`src/rtl/puf_ro_array.sv`:
```
// puf_ro_array: NUM_BITS ring-oscillator PUF cells with windowed counting and per-bit majority vote.
// Optional PUF_STABILITY_FLAG_EN adds the per-bit non-unanimous vote flag output.
module puf_ro_array #(
    parameter int NUM_BITS = 8,
    parameter int CNT_W    = 16,
    parameter int WINDOW   = 1024,
    parameter int VOTES    = 3
) (
    input  logic                clk,
    input  logic                computer_reset_n,
    input  logic                start,
    input  logic [NUM_BITS-1:0] challenge,
    input  logic [NUM_BITS-1:0] ro_tick_a,
    input  logic [NUM_BITS-1:0] ro_tick_b,
    output logic                busy,
    output logic                done,
    output logic [NUM_BITS-1:0] response,
    output logic                response_valid
`ifdef PUF_STABILITY_FLAG_EN
    ,
    output logic [NUM_BITS-1:0] unstable
`endif
);
    localparam int WW = $clog2(WINDOW) + 1;
    localparam int TW = $clog2(VOTES + 1);
    localparam logic [WW-1:0] WIN_LAST   = WW'(WINDOW - 1);
    localparam logic [TW-1:0] VOTES_LAST = TW'(VOTES - 1);
    localparam logic [TW-1:0] VOTES_T    = TW'(VOTES);
    localparam logic [TW-1:0] HALF       = TW'(VOTES / 2);

    typedef enum logic [1:0] {IDLE, COUNT, COMPARE, DONE} state_t;

    state_t                         state;
    logic [NUM_BITS-1:0][CNT_W-1:0] cnt_a, cnt_b, cnt_a_nxt, cnt_b_nxt;
    logic [NUM_BITS-1:0][TW-1:0]    tally, tally_nxt;
    logic [NUM_BITS-1:0]            chal, eval, vote, split;
    logic [WW-1:0]                  win;
    logic [TW-1:0]                  round;

    // Counters hold at all-ones; tally_nxt already includes the current round's vote.
    for (genvar i = 0; i < NUM_BITS; i++) begin : g_cell
        assign cnt_a_nxt[i] = cnt_a[i] + CNT_W'(ro_tick_a[i] & ~&cnt_a[i]);
        assign cnt_b_nxt[i] = cnt_b[i] + CNT_W'(ro_tick_b[i] & ~&cnt_b[i]);
        assign eval[i]      = (cnt_a[i] > cnt_b[i]) ^ chal[i];
        assign tally_nxt[i] = tally[i] + TW'(eval[i]);
        assign vote[i]      = tally_nxt[i] > HALF;
        assign split[i]     = (tally_nxt[i] != '0) && (tally_nxt[i] != VOTES_T);
    end

    always_ff @(posedge clk or negedge computer_reset_n) begin
        if (!computer_reset_n) begin
            state          <= IDLE;
            busy           <= 1'b0;
            done           <= 1'b0;
            response       <= '0;
            response_valid <= 1'b0;
            chal           <= '0;
            cnt_a          <= '0;
            cnt_b          <= '0;
            tally          <= '0;
            win            <= '0;
            round          <= '0;
`ifdef PUF_STABILITY_FLAG_EN
            unstable       <= '0;
`endif
        end else begin
            done <= 1'b0;
            case (state)
                IDLE: if (start) begin
                    chal           <= challenge;
                    cnt_a          <= '0;
                    cnt_b          <= '0;
                    tally          <= '0;
                    win            <= '0;
                    round          <= '0;
                    response_valid <= 1'b0;
                    busy           <= 1'b1;
                    state          <= COUNT;
                end
                COUNT: begin
                    cnt_a <= cnt_a_nxt;
                    cnt_b <= cnt_b_nxt;
                    win   <= win + 1'b1;
                    if (win == WIN_LAST) state <= COMPARE;
                end
                COMPARE: begin
                    tally <= tally_nxt;
                    round <= round + 1'b1;
                    cnt_a <= '0;
                    cnt_b <= '0;
                    win   <= '0;
                    if (round == VOTES_LAST) begin
                        state          <= DONE;
                        done           <= 1'b1;
                        response       <= vote;
                        response_valid <= 1'b1;
`ifdef PUF_STABILITY_FLAG_EN
                        unstable       <= split;
`endif
                    end else begin
                        state <= COUNT;
                    end
                end
                DONE: begin
                    busy  <= 1'b0;
                    state <= IDLE;
                end
            endcase
        end
    end

`ifndef PUF_STABILITY_FLAG_EN
    logic unused_split;
    assign unused_split = ^split;
`endif
endmodule

```
`config.mk`:
```
export PLATFORM = asap7
export DESIGN_NAME = puf_ro_array
export DESIGN_NICKNAME = d
export VERILOG_FILES = /design/src/rtl/puf_ro_array.sv
export SDC_FILE = /design/constraint.sdc
export NUM_CORES = 1
export LEC_CHECK = 0
export BUFFER_PORTS_ARGS = -buffer_cell BUFx2_ASAP7_75t_R
export CAP_MARGIN = 30
export CELL_PAD_IN_SITES_DETAIL_PLACEMENT = 1
export CELL_PAD_IN_SITES_GLOBAL_PLACEMENT = 1
export CORE_AREA = 1.5 1.5 24.3 47.2
export CORNER = BC
export DETAILED_ROUTE_END_ITERATION = 8
export DIE_AREA = 0 0 25.8 48.7
export PLACE_DENSITY_LB_ADDON = 0.1
export SYNTH_ARGS = -nofsm -noshare
export SYNTH_HDL_FRONTEND = slang
export SYNTH_SLANG_ARGS = --single-unit
```
`constraint.sdc`:
```
# times in ps, capacitances in fF
create_clock -name clk -period 515 [get_ports clk]
set_input_delay 128.75 -clock clk [delete_from_list [all_inputs] [get_ports clk]]
set_output_delay 128.75 -clock clk [all_outputs]
set_load 2 [all_outputs]
```
## Word level (Yosys, flattened, before mapping)

Cells that the tools add are included.

| storage, ports and cells | value |
|---|---|
| register bits | 306 |
| input port bits | 27 |
| word-level logic and storage cells | 169 |

| operators by class | value |
|---|---|
| add/sub/neg operators | 26 |
| $lt $le $gt $ge | 16 |
| eq/ne operators | 8 |
| mux-type cells | 20 |
| bitwise gates (word level) | 24 |
| reduce and logical (&&, ||, !) cells | 43 |

Operator list:

| operator | number |
|---|---|
| 128-bit one-hot mux with 3 select lines | 2 |
| 16-bit by 1-bit adder with 16-bit output | 16 |
| 16-bit AND reduction | 16 |
| 16-bit greater-than comparator | 8 |
| 128-bit two-way mux | 1 |
| 11-bit one-hot mux with 3 select lines | 1 |
| 16-bit one-hot mux with 2 select lines | 1 |
| 2-bit by 1-bit adder with 2-bit output | 8 |
| 1-bit bitwise AND | 16 |
| 2-bit by 1-bit greater-than comparator with 1-bit output (second input constant) | 8 |
| 1-bit logical NOT | 16 |
| 16-bit two-way mux | 1 |
| 2-bit AND reduction | 6 |
| 11-bit by 1-bit adder with 11-bit output (second input constant) | 1 |
| 11-bit by 10-bit == test with 1-bit output (second input constant) | 1 |
| 11-bit two-way mux | 1 |
| 2-bit two-way mux | 4 |
| 2-bit one-hot mux with 4 select lines | 1 |
| 1-bit XOR | 8 |
| 2-bit == test (second input constant) | 3 |
| 2-bit inequality test (second input constant) | 3 |
| 1-bit two-way mux | 5 |
| 1-bit one-hot mux with 2 select lines | 2 |
| 2-bit one-hot mux with 2 select lines | 1 |
| other kinds (6) | 7 |

## Longest topological paths before layout

Gate-level depths: netlist of the first run.

| depth | value |
|---|---|
| word-level depth | 5 |
| mapped depth | 11 |

## Least setup slack after synthesis of the first run

OpenSTA, ideal clock, no wires.

| path | value |
|---|---|
| path type | input-to-reg |
| from | in ro_tick_b[2] |
| to | reg cnt_b[46] (netlist bit) |
| data arrival time | 319.1 ps |
| required time | 500.3 ps |
| path slack | 181.3 ps |
| stages | 8 |
| path buffers | 0 |
| cells stage by stage | AND3x4 NAND2x2 OR4x2 OR4x2 OR4x2 OR3x1 OAI21x1 OA21x2 |

| between the ends | value |
|---|---|
| cells in the longest elaborated chain, start to end | 3 |

RTL lines:

| item | RTL line | source |
|---|---|---|
| start: declaration | 14 | `input logic [NUM_BITS-1:0] ro_tick_b,` |
| 1-bit bitwise AND | 43 | `assign cnt_b_nxt[i] = cnt_b[i] + CNT_W'(ro_tick_b[i] & ~&cnt_b[i]);` |
| 16-bit by 1-bit adder with 16-bit output | 43 |  |
| 128-bit one-hot mux with 3 select lines | 68 | `case (state)` |
| end signal: assignment | 82 | `cnt_b <= cnt_b_nxt;` |
| end: declaration | 34 | `logic [NUM_BITS-1:0][CNT_W-1:0] cnt_a, cnt_b, cnt_a_nxt, cnt_b_nxt;` |

No other way between the ends.
A chain may end at the register's enable or synchronous reset.

## Worst setup path in the final report of the first run

| path | value |
|---|---|
| from | reg state[0] |
| to | reg cnt_a[69] (netlist bit) |

| between the ends | value |
|---|---|
| cells in the longest elaborated chain, start to end | 3 |

RTL lines:

| item | RTL line | source |
|---|---|---|
| start: declaration | 33 | `state_t state;` |
| start signal: assignment | 52 | `state <= IDLE;` |
| start signal: assignment | 78 | `state <= COUNT;` |
| start signal: assignment | 84 | `if (win == WIN_LAST) state <= COMPARE;` |
| 2-bit == test, or another cell as far along | 68 |  |
| 3-bit nonzero test (no source line) or 2-bit inequality test (tied branches) | n/a |  |
| 2-bit AND reduction (no source line) | n/a |  |
| end signal: assignment | 81 | `cnt_a <= cnt_a_nxt;` |
| end: declaration | 34 |  |

Parallel ways exist; a longest one is shown, timed or not.

==> run_results.csv, run 1 <==
group,metric,value,unit
clock_network,numCtsBuffers,18,
timing,layout_min_cycle_time,365,ps
synth,yosys_warnings,1,
clock_network,h-tree-depth,1,
synth,synth_top_area_cell,"DFFASRHQNx1",
critical_path,startpoint_type,"flop",
critical_path,critPathSlowestCell,"DFFASRHQNx1",
synth,ys_types,54,
critical_path,critPathMaxFanout,79,
finish,nets,2533,
timing,relSlewSlack,0.229,
routing,drt_iter0_markers,381,
clock_network,root_buffer,"BUFx16f",
finish,area_growth,8.40,%
critical_path,cp.buffers_inverters,3,
timing,worstMarginPinSlew,247,ps
clock_network,clock_latency,66,ps
synth,synth_ff_type,"DFFASRHQNx1",
floorplan,pin_count,38,
power,leakage,175,nW
grt,overflow,0,
timing,hold_ws,39.1,ps
floorplan,die_h,48.7,um
grt,grt_pass1_wl,12000,um
critical_path,slowest_delay,70,ps
critical_path,cp.arrival,421,ps
timing,hold_viol,0,
floorplan,die_area,1260,um^2
routing,wl_m2,2850,um
routing,vias_per_cell,7.69,
critical_path,critical-path-top-delay-family,"buffers and inverters",
floorplan,die_w,25.8,um
routing,wl_m4,247,um
timing,maxSlewViolCount,0,
routing,routed_wl,7850,um
floorplan,rows,168,
synth,netlist.area_leader.share,0.377,
finish,diodes,0,
synth,synthTopCellsByArea,"DFFASRHQNx1 38%, AO21x1 7.1%, OAI21x1 6.6%",
placed_design,hpwl,5510,um
timing,fmax,2740,MHz
timing,skew,6.92,ps
timing,setup_viol,0,
timing,grt_setup_unrepaired,"false",
clock_network,cts_tree,"built",
synth,synth_area,308,um^2
routing,postRouteAntennaNets,0,
placed_design,place.gp.congestion,0.542,
finish,final_area,334,um^2
floorplan,start_util,0.298,
clock_network,clock_sinks,306,
critical_path,cp.required,572,ps
synth,postSynth.asyncResetShare,1.00,
placed_design,port_buffers,37,
synth,ys_seq_area_frac,0.377,
clock_network,cts_hold_buf,0,
run,max_cap_viol_count,0,
clock_network,clk_path_buf_depth,3,
grt,grt_pass1_vias,21400,
power,p_per_area,10200,nW/um^2
placed_design,post_dp_cell_area,324,um^2
outcome,outcome,"complete, no violations",
clock_network,cts_setup_buffers,0,
finish,fillers,5708,
clock_network,clk_transition_reported_paths,13,ps
synth,ys_ff_latch,306,
synth,synthCells,2287,
hold_path,worstHoldPathType,"reg -> reg",
clock_network,cts_resized,0,
power,ir_drop,3870,uV
routing,wl_per_cell,2.75,um
synth,avgSynthCellArea,0.135,um^2
floorplan,core-area,1030,um^2
placed_design,post-place-ws,156,ps
grt,track_usage,0.0733,
finish,layout-drive-gt1-share,0.237,
routing,num_vias,21900,
timing,period_share,0.708,
routing,drc,0,
timing,tns,0,ps
routing,wl_m3,4660,um
critical_path,endpoint_kind,"flop",
grt,grt_max_degree,105,
timing,setup_ws,150,ps
routing,dr.pass1.iters,4,
finish,final_util,0.323,
critical_path,path_class,"reg -> reg",
critical_path,crit_chain,"INVx1 -> AND2x4 -> BUFx6f -> OA21x2 -> OR3x1 -> INVx1 -> AOI21x1",
critical_path,critPathMostFrequentCell,"INVx1",
==> registers in the layout, indices dropped and copies added (netlist names) <==
signal	count
cnt_a	128
busy	1
response	8
done	1
state	2
chal	8
win	11
cnt_b	128
tally	16
round	2
response_valid	1
==> cell families after synthesis <==
logic type / synth area share
AND/OR/NAND/NOR: 0.205
other: 0.000142
AO/OA/AOI/OAI: 0.287
XOR/XNOR: 0.0507
buffers and inverters: 0.0739
adder cells (fa/ha/maj): 0.00725
flip-flops: 0.377
==> power breakdown <==
| group | switching [W] | total [W] | leakage, nW | internal, W |
|---|---|---|---|---|
| logic | 0.000466 | 0.00112 | 131 | 0.000654 |
| registers | 0.000402 | 0.00138 | 34.1 | 0.000980 |
| clock network | 0.000352 | 0.000897 | 9.91 | 0.000545 |
| total | 0.00122 | 0.00340 | 175 | 0.00218 |
==> layout by cell type, fill, tap and decap left out, types with 7 or more instances in the layout <==
master	n
AND2x2	63
AND3x1	73
AND4x1	26
AO21x1	249
AO221x1	12
AO22x1	34
AO32x1	19
AOI21x1	43
AOI22x1	12
BUFx2	37
BUFx24	16
BUFx3	17
BUFx6f	14
DFFASRHQNx1	306
INVx1	211
MAJx2	17
NAND2x1	95
NAND3x1	7
NOR2x1	52
OA211x2	44
OA21x2	172
OAI21x1	173
OAI22x1	16
OR2x2	69
OR3x1	167
OR4x1	75
OR5x1	20
TIEHIx1	306
XNOR2x2	80
XOR2x2	13
==> worst paths after layout <==
path	startpoint	endpoint	slack, ps	depth (start not counted)
min in group asynchronous	computer_reset_n	cnt_a[106]	77	1
worst max-delay path	state[0]	cnt_a[69]	150	7
worst min register to register	response_valid	response_valid	39	1
worst max register to register	state[0]	cnt_a[69]	150	7
worst min-delay path	response_valid	response_valid	39	1
max in group asynchronous	computer_reset_n	cnt_b[27]	302	2
==> synthesized netlist by cell type (12+ instances only) <==
cell type / count
OAI22x1: 16
AO22x1: 34
AOI22x1: 12
INVx1: 211
OR2x2: 69
AO21x1: 249
OR3x1: 167
AND4x1: 26
AND3x1: 73
NAND2x1: 96
AOI21x1: 43
BUFx3: 17
BUFx2: 144
XNOR2x2: 80
OAI21x1: 173
AO221x1: 12
XOR2x2: 13
OA21x2: 172
MAJx2: 17
DFFASRHQNx1: 306
AO32x1: 19
NOR2x1: 52
OA211x2: 44
OR4x1: 75
AND2x2: 64
OR5x1: 20
==> per-layer routing <==
layer	up-vias	GRT usage	share of wire
M1	8199	-	-
M2	13200	0.144	0.36
M3	475	0.185	0.59
M4	42	0.00814	0.031
M5	0	0.0104	0.013
M6	0	0	0
M7	-	0	0
==> final cells by class <==
class	count	area (um^2)	share of cell area
multi-input combinational	1596	169	0.507
sequential	306	116	0.348
tie	306	13.4	0.0401
tap	336	9.80	0.0294
clock buffer	26	9.32	0.0279
inverter	211	9.23	0.0277
timing repair buffer	67	6.15	0.0184
clock inverter	5	0.642	0.00192
==> through the flow <==
stage               cells  total power (W)
floorplan            2592          0.00240
global placement     2822          0.00251
detailed placement   2822          0.00252
CTS                  2853          0.00343
global route         2853          0.00352
finish               2853          0.00340
(Power assumes the default switching activity.)
==> run 2, diff against run 1 <==
Clock period 515 ps to 322 ps, I/O delays scaled along.
==> run 2 against run 1 <==
Critical path depth grew 2. Combinational power grew 92%. First-iteration DRC count shrank 11%. Register-to-register slack lost 120 ps. Critical endpoint is now cnt_b[28].
==> run_results.csv, run 2 (same netlist as run 1, synthesis figures left out) <==
group,metric,value,unit
grt,grt_pass1_wl,12300,um
routing,wl_m3,4790,um
critical_path,crit_chain,"OR4x1 -> OR4x1 -> OA211x2 -> NAND3x1 -> OR3x1 -> OR2x2 -> OR3x1 -> AO21x1 -> OA21x2",
critical_path,slowest_delay,64,ps
routing,num_vias,22600,
grt,grt_pass1_vias,22000,
finish,multi_input_comb_area,169,um^2
critical_path,rr_worst_depth,9,
finish,area_growth,11.6,%
grt,overflow,0,
power,p_int,0.00358,W
timing,hold_viol,0,
timing,layout_min_cycle_time,296,ps
routing,drt_iter0_markers,338,
routing,postRouteAntennaNets,0,
clock_network,cts_resized,0,
clock_network,root_buffer,"BUFx16f",
floorplan,start_util,0.298,
critical_path,cp.arrival,346,ps
clock_network,clock_sinks,306,
finish,final_cell_mix,"306 x DFFASRHQNx1, 306 x TIEHIx1, 249 x AO21x1, 211 x INVx1, 173 x OAI21x1",
power,ir_drop,4390,uV
timing,period_share,0.921,
timing,grt_setup_unrepaired,"false",
routing,wl_per_cell,2.71,um
routing,dr.pass1.iters,4,
hold_path,worstHoldPathType,"in -> async",
clock_network,h-tree-depth,1,
critical_path,r2r_start,"cnt_b[23]",
finish,reg_top3,"cnt_a (128), cnt_b (128), tally (16)",
timing,fmax,3370,MHz
finish,nets,2650,
critical_path,r2r_end,"cnt_b[28]",
floorplan,core-area,1030,um^2
critical_path,endpoint_kind,"flop",
placed_design,port_buffers,37,
grt,track_usage,0.0753,
clock_network,clk_transition_reported_paths,15,ps
clock_network,cts_tree,"built",
clock_network,cts_setup_buffers,0,
floorplan,die_h,48.7,um
power,pwr-share-comb,0.388,
placed_design,hpwl,5860,um
routing,wl_m4,248,um
power,p_switching,0.00197,W
timing,worstMarginPinSlew,141,ps
clock_network,clk_path_buf_depth,3,
floorplan,pin_count,38,
finish,diodes,0,
critical_path,critPathMaxFanout,9,
floorplan,rows,168,
floorplan,die_w,25.8,um
timing,setup_viol,0,
floorplan,die_area,1260,um^2
clock_network,clock_latency,64,ps
timing,tns,0,ps
finish,layout-drive-gt1-share,0.271,
critical_path,r2r_setup_slack,26,ps
routing,wl_m2,2900,um
placed_design,place.gp.congestion,0.533,
routing,routed_wl,8050,um
finish,area.sequential,116,um^2
critical_path,cp.required,371,ps
critical_path,path_class,"reg -> reg",
clock_network,cts_hold_buf,0,
timing,maxSlewViolCount,0,
timing,skew,6.89,ps
critical_path,startpoint_type,"flop",
power,pwr-share-clk,0.252,
timing,relSlewSlack,0.559,
critical_path,critPathSlowestCell,"DFFASRHQNx1",
routing,vias_per_cell,7.60,
grt,grt_max_degree,49,
clock_network,numCtsBuffers,18,
power,p_per_area,16100,nW/um^2
power,seqPwrFrac,0.361,
finish,fillers,5750,
routing,drc,0,
run,max_cap_viol_count,0,
timing,hold_ws,13.3,ps
outcome,outcome,"complete, no violations",
power,leakage,186,nW
power,sw_frac_of_total,0.355,
-- run 2: worst max path at each step --
| stage | start | endpoint | slack, ps | cells past startpoint |
|---|---|---|---|---|
| 6_report | cnt_b[23] | cnt_b[28] | 26 | 9 |
| 5_1_grt | cnt_b[32] | cnt_b[46] | 14 | 9 |
| 4_1_cts | cnt_b[32] | cnt_b[46] | 24 | 9 |
| 3_5_place_dp | ro_tick_b[2] | cnt_b[46] | 14 | 9 |
| 3_3_place_gp | ro_tick_b[2] | cnt_b[46] | 12 | 9 |
| 2_1_floorplan | ro_tick_b[2] | cnt_b[46] | 37 | 8 |
-- run 2: cell type report --
type | count | area share
Multi-Input combinational cell | 1596 | 0.492
Sequential cell | 306 | 0.337
Inverter | 211 | 0.0269
Tap cell | 336 | 0.0285
Timing Repair Buffer | 184 | 0.0485
Clock inverter | 4 | 0.000891
Clock buffer | 27 | 0.0265
Tie cell | 306 | 0.0389
-- run 2: metal layers --
layer / GRT usage / up-vias / part of all wire
M1: - / 8433 / -
M2: 0.148 / 13600 / 0.36
M3: 0.190 / 499 / 0.60
M4: 0.00726 / 44 / 0.031
M5: 0.0116 / 0 / 0.014
M6: 0 / 0 / 0
M7: 0 / - / 0
-- run 2: critical path: cells and delay by family, from the launching register on --
kind | cells | cell delay (ps)
compound gates | 3 | 59
flops | 1 | 64
simple gates | 6 | 153
-- run 2: per-stage QoR --
stage / cells / instance area (um^2) / setup WS (ps) / total power [W] / util
CTS: 2970 / 344 / 24.0 / 0.00560 / 0.333
global placement: 2939 / 334 / 12.3 / 0.00417 / 0.323
global route: 2970 / 344 / 13.8 / 0.00575 / 0.333
floorplan: 2592 / 321 / 36.5 / 0.00384 / -
detailed placement: 2939 / 334 / 14.2 / 0.00419 / 0.323
finish: 2970 / 344 / 25.5 / 0.00555 / 0.333
-- run 2: power groups by stage --
stage	registers (W)	clock network, W	logic [W]
global placement	0.00203	0	0.00213
global route	0.00203	0.00146	0.00225
floorplan	0.00190	0	0.00194
detailed placement	0.00204	0	0.00216
CTS	0.00201	0.00143	0.00216
finish	0.00200	0.00140	0.00215
==> run 3, diff against run 2 <==
Settings changed: CORE_AREA 1.5 1.5 24.3 47.2 to 1.5 1.5 19.7 38, DIE_AREA 0 0 25.8 48.7 to 0 0 21.2 39.5.
==> run 3 against run 2 <==
Register-to-register slack about the same. Cell area down 1.7%. Global-route usage up 2.7 points. Combinational power about the same. Clock power down 20%. Sequential power about the same. Flip-flop and latch count unchanged. Worst hold slack worse by 1.5 ps. Sequential share of layout area up 0.57 points. Largest power group unchanged.
==> run_results.csv, run 3 (same netlist as run 1, synthesis figures left out) <==
group,metric,value,unit
routing,dr.pass1.iters,4,
finish,layout-drive-gt1-share,0.266,
grt,track_usage,0.102,
clock_network,cts_setup_buffers,0,
power,p_per_area,15600,nW/um^2
finish,final_area,338,um^2
finish,multi_input_comb_area,169,um^2
grt,overflow,0,
critical_path,cp.arrival,352,ps
routing,wl_m4,335,um
clock_network,clock_latency,69,ps
finish,area_growth,9.78,%
placed_design,place.gp.congestion,0.563,
clock_network,cts_resized,0,
grt,grt_pass1_wl,11400,um
timing,relSlewSlack,0.562,
floorplan,die_w,21.2,um
finish,reg_top3,"cnt_a (128), cnt_b (128), tally (16)",
floorplan,pin_count,38,
finish,final_cell_mix,"306 x DFFASRHQNx1, 306 x TIEHIx1, 249 x AO21x1, 211 x INVx1, 173 x OAI21x1",
floorplan,die_area,837,um^2
finish,nets,2632,
grt,grt_max_degree,63,
run,max_cap_viol_count,0,
outcome,outcome,"complete, no violations",
grt,grt_pass1_vias,22200,
clock_network,cts_tree,"built",
placed_design,post_dp_cell_area,331,um^2
timing,grt_setup_unrepaired,"false",
placed_design,port_buffers,37,
placed_design,hpwl,5310,um
hold_path,worstHoldPathType,"in -> async",
clock_network,cts_hold_buf,0,
timing,skew,7.57,ps
timing,period_share,0.923,
power,leakage,182,nW
timing,worstMarginPinSlew,140,ps
finish,fillers,4508,
power,ir_drop,5010,uV
finish,final_cells,2883,
routing,drc,0,
floorplan,rows,134,
timing,layout_min_cycle_time,297,ps
clock_network,h-tree-depth,1,
critical_path,startpoint_type,"flop",
routing,wl_m2,2410,um
clock_network,clk_transition_reported_paths,22,ps
timing,tns,0,ps
finish,final_util,0.515,
finish,diodes,0,
clock_network,root_buffer,"BUFx8",
floorplan,start_util,0.469,
critical_path,cp.required,377,ps
timing,hold_viol,0,
clock_network,numCtsBuffers,17,
clock_network,clk_path_buf_depth,3,
placed_design,dp.cells,2854,
critical_path,critPathMaxFanout,6,
floorplan,die_h,39.5,um
routing,wl_m3,4420,um
routing,routed_wl,7270,um
clock_network,clock_sinks,306,
critical_path,path_class,"reg -> reg",
timing,maxSlewViolCount,0,
finish,area.sequential,116,um^2
floorplan,core-area,656,um^2
timing,setup_viol,0,
critical_path,endpoint_kind,"flop",
routing,vias_per_cell,7.79,
routing,wl_per_cell,2.52,um
timing,fmax,3370,MHz
routing,postRouteAntennaNets,0,
routing,drt_iter0_markers,597,
routing,num_vias,22500,
-- run 3: changes by cell type in the layout (fill, tap and decap cells not counted), moves of 2 or more --
| cell | change |
|---|---|
| BUFx12 | +2 |
| BUFx16f | +11 |
| BUFx2 | -2 |
| BUFx24 | -16 |
| BUFx3 | -18 |
| BUFx8 | +6 |
| INVx3 | -3 |
-- run 3: layout make-up --
class / count / share of cell area
Inverter: 211 / 0.0273
Clock buffer: 28 / 0.0207
Timing Repair Buffer: 167 / 0.0451
Tie cell: 306 / 0.0396
Sequential cell: 306 / 0.343
Multi-Input combinational cell: 1596 / 0.501
Tap cell: 268 / 0.0231
Clock inverter: 1 / 0.000302
-- run 3: path summary, 6_finish.rpt --
kind	slack (ps)	start	endpoint	cells after the start
max	25	cnt_b[1]	cnt_b[14]	9
min	12	computer_reset_n	cnt_a[95]	1
max reg2reg	25	cnt_b[1]	cnt_b[14]	9
min reg2reg	39	response_valid	response_valid	1
max in group asynchronous	207	computer_reset_n	cnt_a[33]	2
min in group clk	25	challenge[2]	chal[2]	2
-- run 3: worst max-delay path, stage by stage (launching register included) --
cell	delay [ps]
DFFASRHQNx1	57
OR4x1	35
INVx1	11
AND4x2	35
NAND3x1	17
OR4x1	38
OR2x2	26
OR3x1	31
OAI21x1	11
OA21x2	16
-- run 3: through the flow --
step / hold WS (ps) / worst slack, ps / power, W
after CTS: 5.93 / 28.3 / 0.00528
after global placement: 38.5 / 16.2 / 0.00412
after global routing: 6.26 / 20.3 / 0.00544
after detailed placement: 39.2 / 15.6 / 0.00416
after floorplan: 37.1 / 36.5 / 0.00384
final: 11.8 / 24.9 / 0.00526
-- run 3: routing by layer --
| metal | vias up | part of all wire | GRT usage |
|---|---|---|---|
| M7 | - | 0 | 0 |
| M6 | 0 | 0 | 0 |
| M5 | 0 | 0.014 | 0.0139 |
| M4 | 65 | 0.046 | 0.0100 |
| M3 | 713 | 0.61 | 0.265 |
| M2 | 13300 | 0.33 | 0.195 |
| M1 | 8396 | - | - |
-- run 3: report_power, final --
group / leakage [nW] / switching [W] / internal, W
logic: 141 / 0.000979 / 0.00116
registers: 34.1 / 0.000434 / 0.00156
clock network: 6.90 / 0.000517 / 0.000605
